<file path="src/rtl/fft_frame_writer_if.sv">
// Valid/ready/last stream carrying FFT bins into the frame writer.
interface fft_frame_writer_if #(
  parameter int DATA_W = 32
);
  logic [DATA_W-1:0] tdata;
  logic              tvalid;
  logic              tlast;
  logic              tready;

  modport master (output tdata, output tvalid, output tlast, input tready);
  modport slave  (input tdata, input tvalid, input tlast, output tready);
endinterface

</file>
<file path="src/rtl/fft_frame_writer.sv">
// Writes one FFT frame into the spectrum RAM, then holds the denoise reader's enable for one readout.
// Define FFT_BITREV_EN to store a bit-reversed-order input frame in natural bin order.
module fft_frame_writer #(
  parameter int ADDR_W     = 10,
  parameter int DATA_W     = 32,
  parameter int RD_HOLD    = 1032,
  parameter int GAP_CYCLES = 4
) (
  input  logic                clk,
  input  logic                rst_n,
  fft_frame_writer_if.slave   s_if,
  output logic                ram_we_o,
  output logic [ADDR_W-1:0]   ram_waddr_o,
  output logic [DATA_W-1:0]   ram_wdata_o,
  output logic                rd_enable_o,
  output logic                frame_err_o,
  output logic [15:0]         frame_cnt_o
);

  localparam int HOLD_MAX = (RD_HOLD > GAP_CYCLES) ? RD_HOLD : GAP_CYCLES;
  localparam int HOLD_W   = $clog2(HOLD_MAX + 1);

  localparam logic [ADDR_W-1:0] PTR_LAST = '1;
  localparam logic [HOLD_W-1:0] HOLD_RD  = HOLD_W'(RD_HOLD);
  localparam logic [HOLD_W-1:0] HOLD_GAP = HOLD_W'(GAP_CYCLES);
  localparam logic [HOLD_W-1:0] HOLD_ONE = HOLD_W'(1);

  typedef enum logic [1:0] {
    CAPTURE,
    DRAIN,
    READOUT,
    GAP
  } state_e;

  state_e              state_q;
  logic [ADDR_W-1:0]   wr_ptr_q;
  logic [HOLD_W-1:0]   hold_q;
  logic                tready_q;
  logic                ram_we_q;
  logic [ADDR_W-1:0]   ram_waddr_q;
  logic [DATA_W-1:0]   ram_wdata_q;
  logic                rd_en_q;
  logic                frame_err_q;
  logic [15:0]         frame_cnt_q;

  logic                beat;
  logic [ADDR_W-1:0]   ram_waddr_d;

  assign beat = s_if.tvalid && tready_q;

`ifdef FFT_BITREV_EN
  // Frame-length checks stay on the linear pointer; only the RAM address is reversed.
  always_comb begin
    ram_waddr_d = '0;
    for (int b = 0; b < ADDR_W; b++) begin
      ram_waddr_d[b] = wr_ptr_q[ADDR_W-1-b];
    end
  end
`else
  assign ram_waddr_d = wr_ptr_q;
`endif

  always_ff @(posedge clk) begin
    if (!rst_n) begin
      state_q     <= CAPTURE;
      wr_ptr_q    <= '0;
      hold_q      <= '0;
      tready_q    <= 1'b1;
      ram_we_q    <= 1'b0;
      ram_waddr_q <= '0;
      ram_wdata_q <= '0;
      rd_en_q     <= 1'b0;
      frame_err_q <= 1'b0;
      frame_cnt_q <= '0;
    end else begin
      ram_we_q    <= 1'b0;
      frame_err_q <= 1'b0;
      case (state_q)
        CAPTURE: begin
          if (beat) begin
            ram_we_q    <= 1'b1;
            ram_waddr_q <= ram_waddr_d;
            ram_wdata_q <= s_if.tdata;
            if (wr_ptr_q == PTR_LAST) begin
              wr_ptr_q <= '0;
              if (s_if.tlast) begin
                state_q     <= READOUT;
                tready_q    <= 1'b0;
                hold_q      <= HOLD_RD;
                frame_cnt_q <= frame_cnt_q + 16'd1;
              end else begin
                state_q     <= DRAIN;
                frame_err_q <= 1'b1;
              end
            end else if (s_if.tlast) begin
              wr_ptr_q    <= '0;
              frame_err_q <= 1'b1;
            end else begin
              wr_ptr_q <= wr_ptr_q + ADDR_W'(1);
            end
          end
        end
        DRAIN: begin
          if (beat && s_if.tlast) begin
            state_q <= CAPTURE;
          end
        end
        READOUT: begin
          // First READOUT cycle carries the final RAM write, so enable waits one cycle.
          if (!rd_en_q) begin
            rd_en_q <= 1'b1;
          end else if (hold_q <= HOLD_ONE) begin
            rd_en_q <= 1'b0;
            state_q <= GAP;
            hold_q  <= HOLD_GAP;
          end else begin
            hold_q <= hold_q - HOLD_ONE;
          end
        end
        GAP: begin
          if (hold_q <= HOLD_ONE) begin
            state_q  <= CAPTURE;
            tready_q <= 1'b1;
          end else begin
            hold_q <= hold_q - HOLD_ONE;
          end
        end
        default: begin
          state_q  <= CAPTURE;
          tready_q <= 1'b1;
          rd_en_q  <= 1'b0;
        end
      endcase
    end
  end

  assign s_if.tready = tready_q;
  assign ram_we_o    = ram_we_q;
  assign ram_waddr_o = ram_waddr_q;
  assign ram_wdata_o = ram_wdata_q;
  assign rd_enable_o = rd_en_q;
  assign frame_err_o = frame_err_q;
  assign frame_cnt_o = frame_cnt_q;

endmodule

</file>
<file path="src/flat_wrapper.sv">
// flat-port wrapper written by rule: the top's interface ports become plain ports
module fft_frame_writer_flat 
#(
  parameter int ADDR_W     = 10,
  parameter int DATA_W     = 32,
  parameter int RD_HOLD    = 1032,
  parameter int GAP_CYCLES = 4
)
  (clk, rst_n, ram_we_o, ram_waddr_o, ram_wdata_o, rd_enable_o, frame_err_o, frame_cnt_o, s_if_tdata, s_if_tvalid, s_if_tlast, s_if_tready);
  fft_frame_writer_if #(.DATA_W(DATA_W)) s_if_i ();
  input  logic clk;
  input  logic rst_n;
  output logic ram_we_o;
  output logic [ADDR_W-1:0] ram_waddr_o;
  output logic [DATA_W-1:0] ram_wdata_o;
  output logic rd_enable_o;
  output logic frame_err_o;
  output logic [15:0] frame_cnt_o;
  input wire logic [$bits(s_if_i.tdata)-1:0] s_if_tdata;
  input wire logic [$bits(s_if_i.tvalid)-1:0] s_if_tvalid;
  input wire logic [$bits(s_if_i.tlast)-1:0] s_if_tlast;
  output wire logic [$bits(s_if_i.tready)-1:0] s_if_tready;
  assign s_if_i.tdata = s_if_tdata;
  assign s_if_i.tvalid = s_if_tvalid;
  assign s_if_i.tlast = s_if_tlast;
  assign s_if_tready = s_if_i.tready;
  fft_frame_writer #(.ADDR_W(ADDR_W), .DATA_W(DATA_W), .RD_HOLD(RD_HOLD), .GAP_CYCLES(GAP_CYCLES)) u_core (.clk(clk), .rst_n(rst_n), .s_if(s_if_i), .ram_we_o(ram_we_o), .ram_waddr_o(ram_waddr_o), .ram_wdata_o(ram_wdata_o), .rd_enable_o(rd_enable_o), .frame_err_o(frame_err_o), .frame_cnt_o(frame_cnt_o));
endmodule
</file>
<file path="config.mk">
export PLATFORM = ihp-sg13g2
export DESIGN_NAME = fft_frame_writer_flat
export DESIGN_NICKNAME = d
export VERILOG_FILES = /design/src/rtl/fft_frame_writer_if.sv /design/src/rtl/fft_frame_writer.sv /design/src/flat_wrapper.sv
export SDC_FILE = /design/constraint.sdc
export NUM_CORES = 1
export LEC_CHECK = 0
export ABC_AREA = 1
export BUFFER_PORTS_ARGS = -buffer_cell sg13g2_buf_2
export CORE_ASPECT_RATIO = 1.1
export CORE_MARGIN = 25
export CORE_UTILIZATION = 35
export CTS_CLUSTER_SIZE = 5
export DETAILED_ROUTE_END_ITERATION = 6
export PLACE_DENSITY_LB_ADDON = 0.08
export SETUP_SLACK_MARGIN = 0.05
export SYNTH_ARGS = -nofsm -noshare
export SYNTH_HDL_FRONTEND = slang
export SYNTH_SLANG_ARGS = --single-unit
</file>
<file path="constraint.sdc">
create_clock -name clk -period 1.2 [get_ports clk]
set_input_delay 0.24 -clock clk [delete_from_list [all_inputs] [get_ports clk]]
set_output_delay 0.24 -clock clk [all_outputs]
set_load 0.005 [all_outputs]
</file>
* Word-level counts from Yosys, hierarchy flattened
Index checks and enable logic that the tools add are counted.
** Operators by class
- $add $sub $neg :: 3
- Magnitude comparators :: 1
- Eq/ne operators :: 12
- Mux-type cells :: 28
- Reductions and logical operators :: 12
** Operators by type and width (count)
- $mux W11 :: 6
- $pmux W11 S3 :: 1
- $mux W10 :: 2
- $add A16 B1 Y16 const B :: 1
- $mux W2 :: 7
- $ne A2 B1 Y1 const B :: 6
- $reduce_and A6 Y1 :: 2
- $le A11 B1 Y1 const B :: 1
- $sub A11 B1 Y11 const B :: 1
- $add A10 B1 Y10 const B :: 1
- $eq A10 B10 Y1 const B :: 1
- $mux W1 :: 10
- $pmux W2 S4 :: 1
- $reduce_and A5 Y1 :: 1
- $eq A2 B2 Y1 const B :: 2
- $ne A2 B2 Y1 const B :: 2
- $reduce_and A2 Y1 :: 2
- $reduce_and A4 Y1 :: 1
- $reduce_and A3 Y1 :: 1
- $reduce_bool A3 Y1 :: 1
- $eq A2 B1 Y1 const B :: 1
- $logic_and A1 B1 Y1 :: 2
- $logic_not A2 Y1 :: 1
- $pmux W1 S2 :: 1
- $reduce_bool A2 Y1 :: 1
** Storage, ports and cells
- Flip-flop bits (word level) :: 85
- Word-level logic and storage cells :: 66

* Logic depth before layout (Yosys ltp)
- Depth in word-level cells :: 4
- Gate-level depth with buffers :: 12

* Least setup slack after synthesis
No wires, ideal clock.
- Path type :: reg2reg
- Start :: register u_core.wr_ptr_q[0], in the netlist u_core.ram_waddr_d[0]
- End :: register u_core.frame_cnt_q[15], in the netlist u_core.frame_cnt_o[15]
- Arrival time :: 1.109 ns
- Data required time :: 1.079 ns
- Setup slack :: -0.030 ns
- Cell stages (with the launch flop) :: 11
- Path buffers :: 0
- Period minus slack after synthesis :: 1.230 ns
- Cell sequence :: dfrbpq_1 > nand2_1 > nor2_2 > nand2_1 > nor2_2 > nand4_1 > nor3_2 > nand4_1 > nand2_1 > nand2_1 > nor2b_1
** Between the ends
- Word-level cells in the longest chain between the ends :: 2
** Ends and longest elaborated chain
- start, declared :: line fft_frame_writer.sv:36 : logic [ADDR_W-1:0] wr_ptr_q;
- start signal, assigned :: line fft_frame_writer.sv:99 : wr_ptr_q <= wr_ptr_q + ADDR_W'(1);
- $eq A10 B10 Y1 :: line fft_frame_writer.sv:84 : if (wr_ptr_q == PTR_LAST) begin
- $reduce_and A4 Y1 (no line)
- end signal, assigned :: line fft_frame_writer.sv:90 : frame_cnt_q <= frame_cnt_q + 16'd1;
- end, declared :: line fft_frame_writer.sv:44 : logic [15:0] frame_cnt_q;
No other way between the ends.
A chain may end at the register's enable or synchronous reset.

* Final worst setup path
- Start :: register u_core.wr_ptr_q[2], in the netlist u_core.ram_waddr_d[2]
- End :: register u_core.frame_cnt_q[9], in the netlist u_core.frame_cnt_o[9]
Same word-level chain as after synthesis.

==> metrics <==
Static Leak=635 nW; Place WS=-195 ps; peak supply drop=~12 mV; Reg clk slew, reported paths=30 ps; Syn Area/Cell=15.5 µm²; commonest non-fill, non-tap cell in the layout=buf_2; max-slew violations=0; Tcrit/Tclk final=1.10; placed inst area=9620 µm²; WS Path Type=flop to flop; Setup crit end kind=flop; status=finished with violations; via count=3,798; Final Non-Filler Cells=roughly 800; Worst-Skew Late Latency=300 ps; Post-Synthesis Cells=roughly 470; Net Switching=1.14 mW; worst r2r src=u_core.ram_waddr_d[2]$_SDFFE_PN0P_; TritonRoute pass-1 iters=4; tap cells=0; fmax=761 MHz; post-layout worst setup margin=-115 ps; relative slew slack=0.904; DRC viols=0; Die Span X=around 190 µm; worst-path maximum fanout=3; first-pass GRT wire length=roughly 25,000 µm; synthesized area=roughly 7300 µm²; WL/cell=between 20 and 25 µm; CTS Sinks=between 80 and 90; synth warn=1; CP required=around 1400 ps; Reg2Reg Setup Slack=-110 ps; Port Buf Inserts=97; RSZ-0062 raised after global routing=true; most frequent cells in the layout=buf_2 (113), buf_1 (106), tiehi (85); Sw Ratio=0.157; critical path launch point type=flop; maximum number of pins on one net before global-route repair=17; Slew @ Worst Pin=roughly 240 ps; row cnt=39; CTS buffer count=17; final antenna diode count=0; # IOs=98; combinational share of power=0.047; Detailed Place HPWL=between 10,000 and 15,000 µm; Total GRT Usage=0.0577; Final setup viols=25; Final Net Count=just over 800; max-fanout violation count=1; Clk pwr share=0.406; drt total wl=15,900 µm; final antenna-violating net count=0; H-tree depth=4; clock root buffer=buf_8; Chip Height=around 200 µm; Hold Path Cell Cnt=3; Yosys reg bits=85; Iteration-0 DRC Markers=around 100; initial antenna violation count=0; total global routing overflow=0; Reg2Reg Depth=13; critical path data arrival time=1480 ps; Max Cap Viol=0; Starting Density=0.361; Synth Flop Type=dfrbpq_1; Max Clock Skew=about 6.0 ps; failing checks=max-fanout violations, negative setup slack; r2r endpoint=u_core.frame_cnt_o[9]$_SDFFE_PN0P_; hold crit path type=input port to flop; gpl congestion=0.530; DP Cell Count=750; Layout area overhead=52.5%; Tot Pwr=7.25 mW; crit path time final=about 1300 ps; filler instances=about 1,200; ratio of cells with drive above 1 in the final layout=0.299; Hold EP=u_core.ram_wdata_o[23]$_SDFFE_PN0P_; setup TNS=-1420 ps; TritonCTS clock tree=done; CTS max path bufs=2; Vias/cell=about 4.8; pwr dens=654 nW/µm²; floorplan core area=~20,000 µm²; Hold Vio Cnt, Final=0; worst hold path startpoint=s_if_tdata[23]; Final Cell Area=11,100 µm²; post-synthesis sequential area ratio=0.572; Die Area=between 30,000 and 40,000 µm²; Yosys cell types=27; vias in the first global route=3,931; Pint=a little over 6 mW; Flop pwr share=0.547
-- logic make-up (layout without fill, tap and decap cells) --
family,Yosys count,in the layout,share of synthesized area
AO/OA/AOI/OAI,126,126,0.160
XOR/XNOR,5,5,0.00998
buffers and inverters,97,341,0.0783
flip-flops,85,85,0.572
other,1,85,0.000998
AND/OR/NAND/NOR,155,155,0.178
-- worst max path at each step --
stage                                             startpoint                                  end  slack [ps]  cells past startpoint
after floorplan               u_core.state_q[0]$_SDFFE_PN0P_  u_core.frame_cnt_o[15]$_SDFFE_PN0P_         -20                     10
after global placement                           s_if_tvalid  u_core.frame_cnt_o[14]$_SDFFE_PN0P_         -70                     10
after detailed placement                         s_if_tvalid   u_core.ram_wdata_o[7]$_SDFFE_PN0P_        -190                     11
final                     u_core.ram_waddr_d[2]$_SDFFE_PN0P_   u_core.frame_cnt_o[9]$_SDFFE_PN0P_        -110                     13
after global routing      u_core.ram_waddr_d[0]$_SDFFE_PN0P_   u_core.frame_cnt_o[9]$_SDFFE_PN0P_        -240                     13
after CTS                 u_core.ram_waddr_d[1]$_SDFFE_PN0P_  u_core.frame_cnt_o[15]$_SDFFE_PN0P_        -100                     11
-- sequential cells by signal (all words and copies together), names as in the netlist --
name / cells
u_core.ram_wdata_o: 32
u_core.frame_err_o: 1
u_core.s_if.tready: 1
u_core.hold_q: 11
u_core.ram_waddr_o: 10
u_core.ram_waddr_d: 10
u_core.frame_cnt_o: 16
u_core.ram_we_o: 1
u_core.state_q: 2
u_core.rd_enable_o: 1
-- cell type report --
type | instances | area (µm²) | area share
clock inverters | 11 | 59.9 | 0.00540
inverters | 79 | 459 | 0.0414
multi-input cells | 286 | 2860 | 0.258
tie cells | 85 | 617 | 0.0556
flip-flops and latches | 85 | 4170 | 0.376
repair buffers | 234 | 2180 | 0.196
clock buffers | 17 | 749 | 0.0676
-- synthesized netlist by cell type (all sizes together), types with 5 or more instances --
master | count | share of area
nor2 | 45 | 0.048
buf | 18 | 0.019
o21ai | 51 | 0.064
inv | 79 | 0.059
nand4 | 5 | 0.0075
nand2 | 49 | 0.050
nor2b | 9 | 0.012
nor3 | 27 | 0.035
xnor2 | 5 | 0.010
nand3 | 14 | 0.017
a21oi | 71 | 0.089
dfrbpq | 85 | 0.57
-- per-layer routing --
layer	track usage	vias to the layer above	wire, µm
Metal4	0	0	256
Metal5	0	-	0
Metal2	0.146	1593	8850
Metal1	-	2154	-
Metal3	0.0917	51	6830
-- through the flow --
stage           util  hold slack, ps
5_1_grt        0.550            69.4
6_report       0.550             104
2_1_floorplan      -             273
4_1_cts        0.533            80.9
3_5_place_dp   0.477             289
3_3_place_gp   0.476             282
-- power by group through the flow --
stage	Sequential, mW	Clock (mW)	Combinational [mW]
2_1_floorplan	3.99	0	0.133
3_3_place_gp	3.99	0	0.312
3_5_place_dp	4.00	0	0.315
4_1_cts	3.96	3.03	0.325
5_1_grt	3.97	3.14	0.385
6_report	3.96	2.95	0.340
-- worst max-delay path: stages, from the launching register on --
cell and delay [ps]:
dfrbpq_2 190, nand2_2 50, nor2_2 70, nand2_2 60
nor2_2 80, nand4_1 120, buf_4 120, buf_8 70
inv_4 30, nand2_2 60, nor2_2 80, and2_1 110
nor2_2 40, nor3_2 80
-- repair_timing --
action	4_1_cts	5_1_grt
pin swaps	18	29
setup endpoints to repair	35	52
setup buffers	11	11
hold buffers	0	0
gates resized for setup	47	55
(Power assumes the default switching activity.)
